**config.mk**
```make
export PLATFORM = asap7
export DESIGN_NAME = rx_sweep_sched_flat
export DESIGN_NICKNAME = d
export VERILOG_FILES = /design/src/rtl/rx_sweep_pkg.sv /design/src/rtl/rx_sweep_sched_if.sv /design/src/rtl/rx_sweep_hold.sv /design/src/rtl/rx_sweep_sched.sv /design/src/flat_wrapper.sv
export SDC_FILE = /design/constraint.sdc
export NUM_CORES = 1
export LEC_CHECK = 0
export BUFFER_PORTS_ARGS = -buffer_cell BUFx2_ASAP7_75t_R
export CORE_ASPECT_RATIO = 0.6
export CORE_MARGIN = 1.2
export CORE_UTILIZATION = 60
export CORNER = TC
export DETAILED_ROUTE_END_ITERATION = 10
export GPL_TIMING_DRIVEN = 0
export PLACE_DENSITY = 0.89
export SYNTH_ARGS = -nofsm -noshare
export SYNTH_HDL_FRONTEND = slang
export SYNTH_SLANG_ARGS = --single-unit
```
**constraint.sdc**
```tcl
# times in ps, capacitances in fF
create_clock -name clk -period 465 [get_ports clk]
set_clock_uncertainty 20 [all_clocks]
set_input_delay 139.5 -clock clk [delete_from_list [all_inputs] [get_ports clk]]
set_output_delay 139.5 -clock clk [all_outputs]
set_load 0.5 [all_outputs]
```
**src/rtl/rx_sweep_pkg.sv**
```systemverilog
// Shared types and constants for the receiver sweep scheduler.
// Used by rx_sweep_sched, rx_sweep_hold and rx_sweep_sched_if.
package rx_sweep_pkg;

    localparam int IQ_W = 24;
    localparam logic [1:0] TUSER_SOF = 2'b01;
    localparam int MAX_NR = 8;

    typedef enum logic [1:0] {
        IDLE,
        SEND_I,
        SEND_Q
    } state_t;

    // Number of receivers taking part in a sweep: channels+1, clamped to the build size.
    function automatic logic [3:0] active_count(input logic [3:0] channels, input int nr);
        int n;
        n = int'(channels) + 1;
        if (n > nr) n = nr;
        if (n > MAX_NR) n = MAX_NR;
        return 4'(n);
    endfunction

endpackage

```
**src/rtl/rx_sweep_sched_if.sv**
```systemverilog
// AXI-stream style output bus of rx_sweep_sched towards the usiq_fifo write port.
interface rx_sweep_sched_if;
    import rx_sweep_pkg::*;

    logic [IQ_W-1:0] rx_tdata;
    logic            rx_tvalid;
    logic            rx_tready;
    logic            rx_tlast;
    logic [1:0]      rx_tuser;

    modport master (
        output rx_tdata,
        output rx_tvalid,
        output rx_tlast,
        output rx_tuser,
        input  rx_tready
    );

    modport slave (
        input  rx_tdata,
        input  rx_tvalid,
        input  rx_tlast,
        input  rx_tuser,
        output rx_tready
    );

endinterface

```
**src/rtl/rx_sweep_hold.sv**
```systemverilog
// Per-receiver sample holding register with pending and sticky overrun flags.
// With RX_SWEEP_OVR_CNT_EN defined, also carries a saturating overrun counter (ovr_cnt).
module rx_sweep_hold
    import rx_sweep_pkg::*;
#(
    parameter int CNT_W = 16
) (
    input  logic              clk,
    input  logic              rst,
    input  logic              cap,
    input  logic              rel,
    input  logic              flush,
    input  logic              clr,
    input  logic [2*IQ_W-1:0] din,
    output logic [2*IQ_W-1:0] hold,
    output logic              pend,
    output logic              ovr
`ifdef RX_SWEEP_OVR_CNT_EN
    ,
    output logic [CNT_W-1:0]  ovr_cnt
`endif
);

    logic ovr_ev;

    // A sample arriving while its predecessor's Q word is being accepted is a refill, not an overrun.
    assign ovr_ev = cap && pend && !rel;

    always_ff @(posedge clk) begin
        if (rst) begin
            hold <= '0;
            pend <= 1'b0;
            ovr  <= 1'b0;
        end else begin
            if (cap && (!pend || rel)) hold <= din;

            if (flush)     pend <= 1'b0;
            else if (cap)  pend <= 1'b1;
            else if (rel)  pend <= 1'b0;

            if (ovr_ev)    ovr <= 1'b1;
            else if (clr)  ovr <= 1'b0;
        end
    end

`ifdef RX_SWEEP_OVR_CNT_EN
    always_ff @(posedge clk) begin
        if (rst) begin
            ovr_cnt <= '0;
        end else if (ovr_ev) begin
            if (clr)             ovr_cnt <= CNT_W'(1);
            else if (!(&ovr_cnt)) ovr_cnt <= ovr_cnt + CNT_W'(1);
        end else if (clr) begin
            ovr_cnt <= '0;
        end
    end
`endif

endmodule

```
**src/rtl/rx_sweep_sched.sv**
```systemverilog
// Round-robin scheduler: one IQ sample per active receiver, emitted as a tlast-framed sweep.
// Optional macro RX_SWEEP_OVR_CNT_EN adds per-channel saturating overrun counters (ovr_cnt).
module rx_sweep_sched
    import rx_sweep_pkg::*;
#(
    parameter int NR    = 1,
    parameter int CNT_W = 16
) (
    input  logic                 clk,
    input  logic                 rst,
    input  logic [3:0]           channels,
    input  logic [NR-1:0]        ch_valid,
    input  logic [NR*48-1:0]     ch_data,
    rx_sweep_sched_if.master     rx,
    output logic [NR-1:0]        overrun,
    input  logic                 clr_status
`ifdef RX_SWEEP_OVR_CNT_EN
    ,
    output logic [NR*CNT_W-1:0]  ovr_cnt
`endif
);

    localparam int IDX_W = (NR > 1) ? $clog2(NR) : 1;

    state_t            state_q, state_d;
    logic [IDX_W-1:0]  idx_q, idx_d, idx_inc;
    logic [3:0]        act_r, act_next, nact;
    logic [2*IQ_W-1:0] hold [NR];
    logic [NR-1:0]     pend, act_mask, keep_mask, cap, rel, flush;
    logic              all_pend, accept, q_accept, last_ch;
    logic              tvalid_q, tvalid_d, tlast_q, tlast_d;
    logic [1:0]        tuser_q, tuser_d;
    logic [IQ_W-1:0]   tdata_q, tdata_d;

    assign nact     = active_count(channels, NR);
    assign act_next = (state_q == IDLE) ? nact : act_r;
    assign accept   = tvalid_q && rx.rx_tready;
    assign q_accept = accept && (state_q == SEND_Q);
    assign idx_inc  = idx_q + IDX_W'(1);
    assign last_ch  = (4'(idx_q) == act_r - 4'd1);

    always_ff @(posedge clk) begin
        if (rst)                   act_r <= 4'd1;
        else if (state_q == IDLE)  act_r <= nact;
    end

    // Channels beyond the upcoming active count are flushed on the same edge act_r shrinks.
    always_comb begin
        act_mask  = '0;
        keep_mask = '0;
        rel       = '0;
        for (int unsigned k = 0; k < NR; k++) begin
            act_mask[k]  = 4'(k) < act_r;
            keep_mask[k] = 4'(k) < act_next;
            rel[k]       = q_accept && (idx_q == IDX_W'(k));
        end
    end

    assign cap      = ch_valid & act_mask;
    assign flush    = ~keep_mask;
    assign all_pend = &(pend | ~keep_mask);

    for (genvar k = 0; k < NR; k++) begin : g_ch
        rx_sweep_hold #(.CNT_W(CNT_W)) u_hold (
            .clk     (clk),
            .rst     (rst),
            .cap     (cap[k]),
            .rel     (rel[k]),
            .flush   (flush[k]),
            .clr     (clr_status),
            .din     (ch_data[48*k +: 48]),
            .hold    (hold[k]),
            .pend    (pend[k]),
            .ovr     (overrun[k])
`ifdef RX_SWEEP_OVR_CNT_EN
            ,
            .ovr_cnt (ovr_cnt[CNT_W*k +: CNT_W])
`endif
        );
    end

    always_ff @(posedge clk) begin
        if (rst) begin
            state_q  <= IDLE;
            idx_q    <= '0;
            tvalid_q <= 1'b0;
            tlast_q  <= 1'b0;
            tuser_q  <= '0;
            tdata_q  <= '0;
        end else begin
            state_q  <= state_d;
            idx_q    <= idx_d;
            tvalid_q <= tvalid_d;
            tlast_q  <= tlast_d;
            tuser_q  <= tuser_d;
            tdata_q  <= tdata_d;
        end
    end

    // Next-word values are computed here and registered, so outputs only move on accept.
    always_comb begin
        state_d  = state_q;
        idx_d    = idx_q;
        tvalid_d = tvalid_q;
        tlast_d  = tlast_q;
        tuser_d  = tuser_q;
        tdata_d  = tdata_q;
        case (state_q)
            IDLE: begin
                if (all_pend) begin
                    state_d  = SEND_I;
                    idx_d    = '0;
                    tvalid_d = 1'b1;
                    tdata_d  = hold[0][2*IQ_W-1:IQ_W];
                    tuser_d  = TUSER_SOF;
                    tlast_d  = 1'b0;
                end
            end
            SEND_I: begin
                if (accept) begin
                    state_d = SEND_Q;
                    tdata_d = hold[idx_q][IQ_W-1:0];
                    tuser_d = '0;
                    tlast_d = last_ch;
                end
            end
            SEND_Q: begin
                if (accept) begin
                    tuser_d = '0;
                    tlast_d = 1'b0;
                    if (last_ch) begin
                        state_d  = IDLE;
                        tvalid_d = 1'b0;
                    end else begin
                        state_d = SEND_I;
                        idx_d   = idx_inc;
                        tdata_d = hold[idx_inc][2*IQ_W-1:IQ_W];
                    end
                end
            end
            default: state_d = IDLE;
        endcase
    end

    assign rx.rx_tvalid = tvalid_q;
    assign rx.rx_tdata  = tdata_q;
    assign rx.rx_tuser  = tuser_q;
    assign rx.rx_tlast  = tlast_q;

endmodule

```
**src/flat_wrapper.sv**
```systemverilog
// flat-port wrapper written by rule: the top's interface ports become plain ports
module rx_sweep_sched_flat import rx_sweep_pkg::*;
#(
    parameter int NR    = 1,
    parameter int CNT_W = 16
)
  (clk, rst, channels, ch_valid, ch_data, overrun, clr_status, rx_rx_tdata, rx_rx_tvalid, rx_rx_tlast, rx_rx_tuser, rx_rx_tready);
  rx_sweep_sched_if rx_i ();
  input  logic clk;
  input  logic rst;
  input  logic [3:0] channels;
  input  logic [NR-1:0] ch_valid;
  input  logic [NR*48-1:0] ch_data;
  output logic [NR-1:0] overrun;
  input  logic clr_status;
  output wire logic [$bits(rx_i.rx_tdata)-1:0] rx_rx_tdata;
  output wire logic [$bits(rx_i.rx_tvalid)-1:0] rx_rx_tvalid;
  output wire logic [$bits(rx_i.rx_tlast)-1:0] rx_rx_tlast;
  output wire logic [$bits(rx_i.rx_tuser)-1:0] rx_rx_tuser;
  input wire logic [$bits(rx_i.rx_tready)-1:0] rx_rx_tready;
  assign rx_rx_tdata = rx_i.rx_tdata;
  assign rx_rx_tvalid = rx_i.rx_tvalid;
  assign rx_rx_tlast = rx_i.rx_tlast;
  assign rx_rx_tuser = rx_i.rx_tuser;
  assign rx_i.rx_tready = rx_rx_tready;
  rx_sweep_sched #(.NR(NR), .CNT_W(CNT_W)) u_core (.clk(clk), .rst(rst), .channels(channels), .ch_valid(ch_valid), .ch_data(ch_data), .rx(rx_i), .overrun(overrun), .clr_status(clr_status));
endmodule
```
**asap7_excerpts/config.mk**
```make
# From asap7/config.mk (excerpt)
# The design's config.mk overrides what is set with ?=.
export DONT_USE_CELLS          = *x1p*_ASAP7* *xp*_ASAP7*
export DONT_USE_CELLS          += SDF* ICG*
export IO_PLACER_H             ?= M4
export IO_PLACER_V             ?= M5
export PLACE_DENSITY ?= 0.60
export MIN_ROUTING_LAYER       ?= M2
export MIN_CLK_ROUTING_LAYER   ?= M4
export MAX_ROUTING_LAYER       ?= M7
```
**asap7_excerpts/tech.lef**
```lef
# From asap7/lef/asap7_tech_1x_201209.lef (excerpt)
LAYER M2
  TYPE ROUTING ;
  DIRECTION HORIZONTAL ;
  WIDTH 0.018 ;
  PITCH 0.045 0.036 ;
END M2
LAYER M3
  TYPE ROUTING ;
  DIRECTION VERTICAL ;
  PITCH 0.036 ;
  WIDTH 0.018 ;
END M3
LAYER M4
  TYPE ROUTING ;
  DIRECTION HORIZONTAL ;
  PITCH 0.048 ;
  WIDTH 0.024 ;
END M4
LAYER M5
  TYPE ROUTING ;
  DIRECTION VERTICAL ;
  PITCH 0.048 ;
  WIDTH 0.024 ;
END M5
LAYER M6
  TYPE ROUTING ;
  DIRECTION HORIZONTAL ;
  PITCH 0.064 ;
  WIDTH 0.032 ;
END M6
LAYER M7
  TYPE ROUTING ;
  DIRECTION VERTICAL ;
  PITCH 0.064 ;
  WIDTH 0.032 ;
  TYPE ROUTING ;
  DIRECTION VERTICAL ;
END M7
# From asap7/lef/asap7sc7p5t_28_R_1x_220121a.lef (excerpt)
SITE asap7sc7p5t
  CLASS CORE ;
  SIZE 0.054 BY 0.270 ;
END asap7sc7p5t
```
**asap7_excerpts/setRC.tcl**
```tcl
# From asap7/setRC.tcl (excerpt)
# Resistance in kohm and capacitance in fF, per um of wire. Final timing uses extracted values instead.
set_layer_rc -layer M2 -resistance 4.62311E-02 -capacitance 1.84542E-01
set_layer_rc -layer M3 -resistance 3.63251E-02 -capacitance 1.53955E-01
set_layer_rc -layer M4 -resistance 2.03083E-02 -capacitance 1.89434E-01
set_layer_rc -layer M5 -resistance 1.93005E-02 -capacitance 1.71593E-01
set_layer_rc -layer M6 -resistance 1.18619E-02 -capacitance 1.76146E-01
set_layer_rc -layer M7 -resistance 1.25311E-02 -capacitance 1.47030E-01
set_wire_rc -signal -resistance 3.23151E-02 -capacitance 1.73323E-01
set_wire_rc -clock -resistance 5.13971E-02 -capacitance 1.44549E-01
```
**asap7_excerpts/cells.lib**
```liberty
/* Parts of the Liberty data used for synthesis and timing (excerpt, values as in the source).
   Cells: for some kinds of gate, the type with the most total area after synthesis of the first
   run. It also covers part of the worst setup path after layout of the first run. Delay tables are
   given for some arcs of that path, cut to the rows and columns near its slews and loads. All files
   have the units and conditions of the first. Everything else is left out. */
/* asap7/lib/NLDM/asap7sc7p5t_INVBUF_RVT_TT_nldm_220122.lib.gz */
library (asap7sc7p5t_INVBUF_RVT_TT_nldm_211120) {
  delay_model : table_lookup;
  capacitive_load_unit (1,ff);
  leakage_power_unit : "1pW";
  time_unit : "1ps";
  voltage_unit : "1V";
  input_threshold_pct_fall : 50;
  input_threshold_pct_rise : 50;
  nom_temperature : 25;
  nom_voltage : 0.7;
  output_threshold_pct_fall : 50;
  output_threshold_pct_rise : 50;
  slew_lower_threshold_pct_fall : 10;
  slew_lower_threshold_pct_rise : 10;
  slew_upper_threshold_pct_fall : 90;
  slew_upper_threshold_pct_rise : 90;
  operating_conditions (PVT_0P7V_25C) {
    process : 1;
    temperature : 25;
    voltage : 0.7;
  }
  lu_table_template (delay_template_7x7_x1) {
    variable_1 : input_net_transition;
    variable_2 : total_output_net_capacitance;
  }
  cell (BUFx2_ASAP7_75t_R) {
    area : 0.0729;
    pin (Y) {
      direction : output;
      function : "A";
      timing () {
        related_pin : "A";
        timing_sense : positive_unate;
        timing_type : combinational;
        cell_rise (delay_template_7x7_x1) {
          index_1 ("5, 10, 20, 40");
          index_2 ("1.44, 2.88, 5.76");
          values ( \
            "17.1391, 20.4947, 26.5415", \
            "18.9382, 22.2233, 28.3809", \
            "22.2077, 25.515, 31.5351", \
            "27.6291, 31.04, 37.1229" \
          );
        }
      }
    }
    pin (A) {
      direction : input;
      capacitance : 0.534279;
      rise_capacitance : 0.534279;
      fall_capacitance : 0.53423;
    }
  }
  cell (INVx2_ASAP7_75t_R) {
    area : 0.05832;
    pin (Y) {
      direction : output;
      function : "!A";
      timing () {
        related_pin : "A";
        timing_sense : negative_unate;
        timing_type : combinational;
        cell_rise (delay_template_7x7_x1) {
          index_1 ("40, 80");
          index_2 ("1.44, 2.88");
          values ( \
            "14.8689, 20.0835", \
            "20.0249, 27.2426" \
          );
        }
      }
    }
    pin (A) {
      direction : input;
      capacitance : 1.19281;
      rise_capacitance : 1.19281;
      fall_capacitance : 1.19161;
    }
  }
}
/* asap7/lib/NLDM/asap7sc7p5t_OA_RVT_TT_nldm_211120.lib.gz */
library (asap7sc7p5t_OA_RVT_TT_nldm_211120) {
  cell (OA211x2_ASAP7_75t_R) {
    area : 0.11664;
    leakage_power () {
      value : 158.446;
    }
    pin (Y) {
      direction : output;
      function : "(A1 * B * C) + (A2 * B * C)";
    }
    pin (A1) {
      direction : input;
      capacitance : 0.488092;
      rise_capacitance : 0.483123;
      fall_capacitance : 0.488092;
    }
    pin (A2) {
      direction : input;
      capacitance : 0.516908;
      rise_capacitance : 0.516651;
      fall_capacitance : 0.516908;
    }
    pin (B) {
      direction : input;
      capacitance : 0.393812;
      rise_capacitance : 0.393812;
      fall_capacitance : 0.387549;
    }
    pin (C) {
      direction : input;
      capacitance : 0.404454;
      rise_capacitance : 0.404454;
      fall_capacitance : 0.395856;
    }
  }
}
/* asap7/lib/NLDM/asap7sc7p5t_SEQ_RVT_TT_nldm_220123.lib */
library (asap7sc7p5t_SEQ_RVT_TT_nldm_220123) {
  lu_table_template (delay_template_7x7) {
    variable_1 : input_net_transition;
    variable_2 : total_output_net_capacitance;
  }
  cell (DFFHQNx1_ASAP7_75t_R) {
    area : 0.2916;
    leakage_power () {
      value : 229.737;
    }
    pin (QN) {
      direction : output;
      function : "IQN";
      timing () {
        related_pin : "CLK";
        timing_sense : non_unate;
        timing_type : rising_edge;
        cell_fall (delay_template_7x7) {
          index_1 ("20, 40");
          index_2 ("1.44, 2.88, 5.76, 11.52");
          values ( \
            "55.6394, 63.9543, 76.3841, 97.0178", \
            "61.2689, 69.5821, 82.014, 102.663" \
          );
        }
      }
    }
    pin (CLK) {
      direction : input;
      capacitance : 0.474736;
      rise_capacitance : 0.474467;
      fall_capacitance : 0.474736;
    }
    pin (D) {
      direction : input;
      capacitance : 0.558822;
      rise_capacitance : 0.558822;
      fall_capacitance : 0.555706;
    }
    ff (IQN,IQNN) {
      clocked_on : "CLK";
      next_state : "!D";
    }
  }
}
/* asap7/lib/NLDM/asap7sc7p5t_SIMPLE_RVT_TT_nldm_211120.lib.gz */
library (asap7sc7p5t_SIMPLE_RVT_TT_nldm_211120) {
  cell (NAND2x1_ASAP7_75t_R) {
    area : 0.08748;
    leakage_power () {
      value : 91.2355;
    }
    pin (Y) {
      direction : output;
      function : "(!A) + (!B)";
    }
    pin (A) {
      direction : input;
      capacitance : 0.990183;
      rise_capacitance : 0.990183;
      fall_capacitance : 0.953971;
    }
    pin (B) {
      direction : input;
      capacitance : 0.990331;
      rise_capacitance : 0.988843;
      fall_capacitance : 0.990331;
    }
  }
  cell (OR2x2_ASAP7_75t_R) {
    area : 0.08748;
    leakage_power () {
      value : 150.186;
    }
    pin (Y) {
      direction : output;
      function : "(A) + (B)";
    }
    pin (A) {
      direction : input;
      capacitance : 0.506717;
      rise_capacitance : 0.495458;
      fall_capacitance : 0.506717;
    }
    pin (B) {
      direction : input;
      capacitance : 0.520764;
      rise_capacitance : 0.520764;
      fall_capacitance : 0.519559;
    }
  }
}
```
* The excerpt's cells in the synthesized netlist of the first run
** Instances and area
- DFFHQNx1 :: number 84, area of all instances 24.494 um^2
- OA211x2 :: number 50, area of all instances 5.832 um^2
- NAND2x1 :: number 50, area of all instances 4.374 um^2
- OR2x2 :: number 29, area of all instances 2.537 um^2
- BUFx2 :: number 23, area of all instances 1.677 um^2
- INVx2 :: number 1, area of all instances 0.058 um^2
- other types (26) :: number 183, area of all instances 16.752 um^2
- total :: number 420, area of all instances 55.725 um^2

* Worst setup path after layout of the first run, arc by arc
Extracted parasitics: loads include the wires, and delays are computed at the effective capacitance, not at the whole load.
** Launch
- Path kind :: register to output
- Launch clock arrival :: 64.4 ps
** Arc by arc
- DFFHQNx1 :: arc CLK -> QN, transitions rise -> fall, input wire delay 0.0 ps, input transition 23.7 ps, load 3.62 fF, cell delay 67.9 ps
- INVx2 :: arc A -> Y, transitions fall -> rise, input wire delay 0.6 ps, input transition 41.1 ps, load 1.72 fF, cell delay 16.0 ps
- BUFx2 :: arc A -> Y, transitions rise -> rise, input wire delay 0.1 ps, input transition 18.1 ps, load 0.62 fF, cell delay 19.7 ps
** At the end point
- Arrival :: 168.7 ps
- Required time :: 305.5 ps
- Setup slack :: 136.8 ps

==> impl_metrics.yaml, run 1 <==
timing:
  setup_viol: 0
  setup_tns_ps: 0
  relSlewSlack: 0.702
  slew_viol_final: 0
  min_period_ps: 328
  fin_ws_ps: 137
  max_freq_ghz: 3.05
  finalHoldViolations: 0
  rsz0062_at_grt: "false"
  finalCritPeriodShare: 0.706
  tightest_slew_ps: 95.2
detailed_routing:
  post_drt_wl_per_cell_um: 2.01
  drt_wl_total_mm: 1.14
  drc: 0
  dr.pass1.iters: 4
  drtAntennaViolNets: 0
  via_per_inst: 7.25
  via_count: 4106
  dr.first_iter.drc_count: 95
grt:
  grt_pass1_wl_mm: 1.81
  grt_pass1_vias: 3675
  grt_overflow: 0
  grt_usage: 0.0964
  grt_max_degree: 13
floorplanning:
  die_area_um2: 146
  std_cell_rows: 27
  start_util: 0.618
  ioPinCount: 86
  core_area_um2: 90.1
  fp.dieW_um: 14.8
  dieHeight_um: 9.87
setup_path:
  crit_type: "flop to output port"
  critPathLaunchType: "flop"
  crit_fanout: 4
  end_kind: "output port"
  cp.arrival_ps: 169
  rrSetupSlack_ps: 142
  cp.required_ps: 306
pwr:
  seqPwrFrac: 0.535
  power.switching_uw: 124
  switching_share: 0.272
  power_density_mw_per_mm2: 7100
  comb_power_share: 0.211
  power.leakage_uw: 0.0583
  p_int_uw: 333
  ir_drop_v: 0.00167
  clockPowerShare: 0.254
clocking:
  cts-buffers-inserted: 9
  cts_sinks: 84
  cts_resized: 0
  root_buffer: "BUFx4"
  clk_pin_slew_ps: 24
  clk_latency_ps: 65
  htree_levels: 3
  clock_path_buffers: 2
  post-cts-setup-buffer-count: 0
  cts_tree: "built"
  ctsHoldBuffers: 0
status:
  status: "finished, final reports clean"
hold_path:
  min_path_type: "flop to flop"
layout:
  drive_gt1_frac: 0.434
  fin_nets: 567
  syn2layout_area_growth_pct: 15.6
  n_antenna_cell: 0
place:
  routabilityCongestion: 0.598
  place_hpwl_um: 893
  pre_cts_slack_ps: 72.9
  io_buffers: 79
synth:
  ys_ff_latch: 84
  synth.area.top_cells: "DFFHQNx1, OA211x2, NAND2x1"
  synth-main-ff-cell: "DFFHQNx1"
  synth_cells: 420
  yosysTopAreaCellShare: 0.440
  yosys.area.top_type: "DFFHQNx1"
  ys_seq_area_frac: 0.440
  synth_warnings: 1
  syn_nets: 477
  ys_async_sr_fraction: 0
  ys_types: 32
  avgSynthCellArea_um2: 0.133
  netlist_area_um2: 55.7
run:
  cap_violations: 0
[flip-flops by register name (all words and copies together), names as in the netlist]
signal                   cells
u_core.idx_q                 1
u_core.g_ch.u_hold.ovr       1
u_core.g_ch.u_hold.pend      1
u_core.rx.rx_tdata          24
u_core.rx.rx_tuser           1
u_core.rx.rx_tlast           1
u_core.state_q               2
u_core.g_ch.u_hold.hold     48
u_core.rx.rx_tvalid          1
u_core.act_r                 4
[area by class of cell]
type                       count  area [µm²]
multi-input combinational    258        25.8
clock inverter                 2       0.146
inverter                      39        1.76
timing repair buffer          79        5.76
fill                         473        25.7
clock buffer                  11        1.20
buffer                        38        3.66
tap                           54        1.57
tie                            1      0.0437
sequential                    84        24.5
[per-layer routing]
metal  global-route usage  wire (µm)  vias up
M1                      -          -     1617
M2                  0.257        494     2107
M3                  0.145        434      327
M4                 0.0437        170       55
M5                 0.0311         40        0
M6                      0          0        0
M7                      0          0        -
[path summary, 6_finish.rpt]
check,from,end,depth (start not counted)
setup reg to reg,u_core.state_q[1],u_core.rx.rx_tdata[13],7
hold / removal,u_core.act_r[3],u_core.act_r[3],1
hold reg to reg,u_core.act_r[3],u_core.act_r[3],1
setup / recovery,u_core.rx.rx_tvalid,rx_rx_tvalid,2
[synthesized netlist by cell type, types with 2 or more instances]
master    instances
BUFx3             5
AO21x1           25
OR5x1             3
OA211x2          50
AOI21x1           3
AND3x1           26
BUFx2            23
NAND2x1          50
OR2x2            29
INVx1            37
AND2x2            6
OA21x2            2
OR4x1            22
BUFx6f            8
AND4x1            3
OAI21x1          24
DFFHQNx1         84
NOR2x1            5
AO32x1            2
[power groups by stage]
stage / clock (µW) / sequential (µW) / combinational (µW)
after floorplan: 0 / 251 / 74.9
final: 116 / 244 / 96.6
after CTS: 116 / 244 / 96.5
after global routing: 123 / 245 / 102
after detailed placement: 0 / 253 / 96.2
after global placement: 0 / 253 / 95.1
[critical path: stages, from the launching register on]
cell and delay [ps]:
DFFHQNx1 68, INVx2 16, BUFx2 20
[through the flow]
stage	utilization	std cells	hold WS (ps)	cell area [µm²]	power [µW]
global placement	0.699	553	41.4	63.1	348
finish	0.714	566	41.2	64.4	457
floorplan	-	420	37.6	55.7	326
detailed placement	0.699	553	41.7	63.1	349
CTS	0.714	566	42.3	64.4	457
global route	0.714	566	44.3	64.4	470
[cell families (layout without fill, tap and decap cells)]
logic type	after synthesis	count (layout)	synth area share
other	1	1	0.000785
flip-flops	84	84	0.440
buffers and inverters	77	169	0.0973
AO/OA/AOI/OAI	109	109	0.217
AND/OR/NAND/NOR	149	149	0.246
[layout by cell type, fill, tap and decap left out]
cell type and count:
AND2x2 6, AND2x4 1, AND3x1 26, AND4x1 3, AND5x1 1, AO21x1 25, AO221x1 1, AO32x1 2
AOI211x1 1, AOI21x1 3, BUFx10 1, BUFx12f 1, BUFx2 103, BUFx3 5, BUFx4 9, BUFx4f 1
BUFx6f 8, DFFHQNx1 84, INVx1 37, INVx2 1, INVx3 2, INVx4 1, NAND2x1 50, NAND2x2 1
NOR2x1 5, NOR2x2 1, OA211x2 50, OA21x2 2, OAI21x1 24, OAI22x1 1, OR2x2 29, OR3x1 1
OR4x1 22, OR5x1 3, TIELOx1 1
No activity file was read; power rests on OpenSTA's default activity.
==> inputs of run 2 (changes only) <==
CORE_UTILIZATION = 50   (was 60)
PLACE_DENSITY = 0.79   (was 0.89)
clock period = 296 ps   (was 465 ps; I/O delays follow)
==> impl_metrics.yaml, run 2 (synthesis results as in run 1) <==
clocking:
  root_buffer: "BUFx4"
  cts-buffers-inserted: 9
  cts_tree: "built"
  clk_pin_slew_ps: 27
  htree_levels: 3
  clock_path_buffers: 2
  clk_latency_ps: 65
  cts_sinks: 84
detailed_routing:
  drc: 0
  wl_m4_um: 178
  drt-m2-wl_um: 563
  via_count: 4319
  via_per_inst: 7.32
  drtAntennaViolNets: 0
  post_drt_wl_per_cell_um: 2.14
  route.m3.wl_um: 485
  dr.first_iter.drc_count: 92
  dr.pass1.iters: 2
  drt_wl_total_mm: 1.26
  highest_layer: "M5"
layout:
  nFillCells: 529
  mostFrequentLayoutCells: "BUFx2, DFFHQNx1, NAND2x1, OA211x2, INVx1"
  final_common_cell: "BUFx2"
  largest_register_ffs: 48
  drive_gt1_frac: 0.461
  top_register: "u_core.g_ch.u_hold.hold"
  fin_area_um2: 69.1
  syn2layout_area_growth_pct: 24.0
  n_antenna_cell: 0
  stdcell_count: 590
  fin_nets: 584
  post-route-util: 0.651
timing:
  rsz0062_at_grt: "true"
  relSlewSlack: 0.825
  max_freq_ghz: 3.34
  tightest_slew_ps: 56.2
  setup_tns_ps: -67.6
  setup_viol: 39
  finalCritPeriodShare: 1.01
  fin_ws_ps: -3.26
  min_period_ps: 299
  slew_viol_final: 0
  finalHoldViolations: 0
grt:
  grt_pass1_vias: 3654
  grt_overflow: 0
  grt_max_degree: 15
  grt_usage: 0.0876
  grt_pass1_wl_mm: 1.87
place:
  dp_cells: 557
  place_hpwl_um: 937
  routabilityCongestion: 0.559
  place_area_um2: 63.3
  io_buffers: 79
status:
  status: "complete, but fails checks"
  violations: "negative setup slack"
run:
  cap_violations: 0
floorplanning:
  fp.dieW_um: 16.0
  std_cell_rows: 29
  core_area_um2: 106
  die_area_um2: 170
  start_util: 0.525
  dieHeight_um: 10.6
  ioPinCount: 86
setup_path:
  end_kind: "flop"
  crit_type: "flop to flop"
  cp.required_ps: 328
  cp.arrival_ps: 332
  crit_fanout: 5
  critPathLaunchType: "flop"
pwr:
  power.leakage_uw: 0.0666
  power_density_mw_per_mm2: 11800
  ir_drop_v: 0.00344
hold_path:
  min_path_type: "input pin to flop"
## run 2: cell types whose count changed in the layout (fill, tap and decap cells not counted), moves of 2 or more
cell / delta
BUFx3: +6
BUFx6f: +5
BUFx4f: +2
BUFx12f: +10
BUFx24: +2
BUFx2: -5
## run 2: routing by layer
layer  global-route usage  vias up
M1                      -     1654
M2                  0.232     2252
M3                  0.134      366
M4                 0.0418       47
M5                 0.0223        0
M6                      0        0
M7                      0        -
## run 2: worst paths after layout
path,startpoint,end,slack [ps],cells after the start
max,u_core.state_q[0],u_core.g_ch[0].u_hold.hold[3],-3,8
min,clr_status,u_core.g_ch[0].u_hold.ovr,27,3
max reg2reg,u_core.state_q[0],u_core.g_ch[0].u_hold.hold[3],-3,8
min reg2reg,u_core.act_r[3],u_core.act_r[3],43,1
## run 2: what timing repair did
action,in CTS,in global routing
cloned,0,8
setup endpoints to repair,58,64
pin swaps,1,4
gates resized for setup,1,40
setup buffers,2,7
hold buffers,0,0
## run 2: layout make-up
type                            instances  area, µm²  share of cell area
Multi-Input combinational cell        258       25.8               0.373
Tap cell                               58       1.69              0.0245
Inverter                               39       1.81              0.0262
Sequential cell                        84       24.5               0.354
Clock buffer                           13       2.03              0.0293
Timing Repair Buffer                   96       7.98               0.115
Tie cell                                1     0.0437            0.000633
Buffer                                 38       5.03              0.0728
Clock inverter                          3      0.248             0.00359
## run 2: stage by stage
stage,hold WS (ps),power (µW),setup slack [ps]
global route,22.7,838,-7.18
finish,26.6,817,-3.26
global placement,41.2,548,-40.8
CTS,25.3,798,1.15
detailed placement,41.9,550,-42.8
floorplan,37.6,513,-2.92
## run 2: report_power, final
group / internal (µW) / switching (µW)
clock network: 139 / 120
registers: 367 / 17.5
logic: 97.0 / 76.6
total: 603 / 214
## run 2: worst max-delay path: stages (launching register included)
cell and delay [ps]:
DFFHQNx1 57, BUFx6f 23, INVx6 8, OR5x1 52, AO21x2 34, BUFx6f 25
BUFx4f 25, NAND2x1 11, OA211x2 27
==> inputs of run 3 (changes only) <==
CORE_UTILIZATION = 45   (was 50)
GPL_TIMING_DRIVEN = not set   (was 0)
PLACE_DENSITY = 0.73   (was 0.79)
SKIP_CTS_REPAIR_TIMING = 1   (was not set)
==> impl_metrics.yaml, run 3 (synthesis results as in run 1) <==
status:
  status: "finished, final reports clean"
detailed_routing:
  wl_m4_um: 158
  drt_wl_total_mm: 1.17
  drtAntennaViolNets: 0
  drc: 0
  dr.pass1.iters: 4
  route.m3.wl_um: 427
  post_drt_wl_per_cell_um: 2.03
  dr.first_iter.drc_count: 105
  via_per_inst: 6.95
  via_count: 3985
  drt-m2-wl_um: 545
grt:
  grt_overflow: 0
  grt_usage: 0.0747
  grt_pass1_wl_mm: 1.76
  grt_pass1_vias: 3487
  grt_max_degree: 43
setup_path:
  r2r_start: "u_core.state_q[0]"
  cp.arrival_ps: 326
  end_kind: "flop"
  startpoint: "u_core.state_q[0]"
  crit_fanout: 12
  critPathLaunchType: "flop"
  crit_type: "flop to flop"
  cp.required_ps: 328
clocking:
  htree_levels: 3
  cts_tree: "built"
  clock_path_buffers: 2
  root_buffer: "BUFx4"
  clk_pin_slew_ps: 27
  cts-buffers-inserted: 9
  cts_sinks: 84
  clk_latency_ps: 65
run:
  cap_violations: 0
timing:
  fin_ws_ps: 1.88
  finalHoldViolations: 0
  setup_viol: 0
  max_freq_ghz: 3.40
  finalCritPeriodShare: 0.994
  slew_viol_final: 0
  relSlewSlack: 0.710
  min_period_ps: 294
  tightest_slew_ps: 92.6
  rsz0062_at_grt: "true"
floorplanning:
  fp.dieW_um: 16.8
  core_area_um2: 120
  ioPinCount: 86
  std_cell_rows: 31
  start_util: 0.465
  die_area_um2: 185
  dieHeight_um: 11.0
place:
  routabilityCongestion: 0.575
  io_buffers: 80
  pre_cts_slack_ps: -40.9
  place_hpwl_um: 868
layout:
  syn2layout_area_growth_pct: 18.3
  largest_register_ffs: 48
  mostFrequentLayoutCells: "DFFHQNx1, BUFx2, NAND2x1, OA211x2, INVx1"
  final_common_cell: "DFFHQNx1"
  multi_input_area_um2: 25.9
  post-route-util: 0.551
  drive_gt1_frac: 0.440
  nFillCells: 625
  top_register: "u_core.g_ch.u_hold.hold"
  fin_nets: 563
  register_area_um2: 24.5
  n_antenna_cell: 0
pwr:
  power_density_mw_per_mm2: 12100
  power.leakage_uw: 0.0617
  ir_drop_v: 0.00354
hold_path:
  min_path_type: "input pin to flop"
  hp-start: "clr_status"
## run 3: changes by cell type in the layout (fill, tap and decap cells not counted), moves of 2 or more
| cell | delta |
|---|---|
| BUFx12f | -9 |
| BUFx2 | -18 |
| INVx3 | -2 |
| BUFx6f | -5 |
| BUFx10 | +4 |
| BUFx3 | +10 |
## run 3: path summary, 6_finish.rpt
kind / cells past startpoint / to / slack, ps
worst max register to register: 6 / u_core.rx.rx_tdata[22] / 2
worst min-delay path: 3 / u_core.g_ch[0].u_hold.ovr / 28
worst max-delay path: 6 / u_core.rx.rx_tdata[22] / 2
worst min register to register: 2 / u_core.rx.rx_tuser[0] / 47
## run 3: layout make-up
class / count / share of cell area
multi-input cells: 258 / 0.392
flip-flops and latches: 84 / 0.372
repair buffers: 113 / 0.147
clock buffers: 14 / 0.0316
well taps: 62 / 0.0274
inverters: 39 / 0.0268
clock inverters: 2 / 0.00310
tie cells: 1 / 0.000663
## run 3: worst max-delay path: stages (launching register included)
cell	delay, ps
DFFHQNx2	74
BUFx3	30
AND4x2	37
AOI211x1	23
BUFx3	41
OR4x1	44
OAI21x1	10
## run 3: power breakdown
part	internal (µW)	total, µW	switching, µW
clock network	141	260	120
logic	81.8	153	71.3
registers	367	384	16.9
total	590	797	208
## run 3: routing by layer
layer / share of wire / track usage
M2: 0.47 / 0.207
M3: 0.37 / 0.104
M4: 0.14 / 0.0382
M5: 0.029 / 0.0212
M6: 0 / 0
M7: 0 / 0
## run 3: through the flow
step | hold slack (ps) | setup TNS, ps | area, µm² | total power [µW] | instances
2_1_floorplan | 37.6 | -119 | 55.9 | 513 | 420
3_3_place_gp | 47.0 | -1698 | 62.8 | 544 | 552
3_5_place_dp | 47.0 | -1908 | 62.8 | 545 | 552
4_1_cts | 25.6 | -12.0 | 65.1 | 794 | 568
5_1_grt | 24.2 | -34.3 | 65.9 | 819 | 573
6_report | 27.5 | 0 | 65.9 | 797 | 573
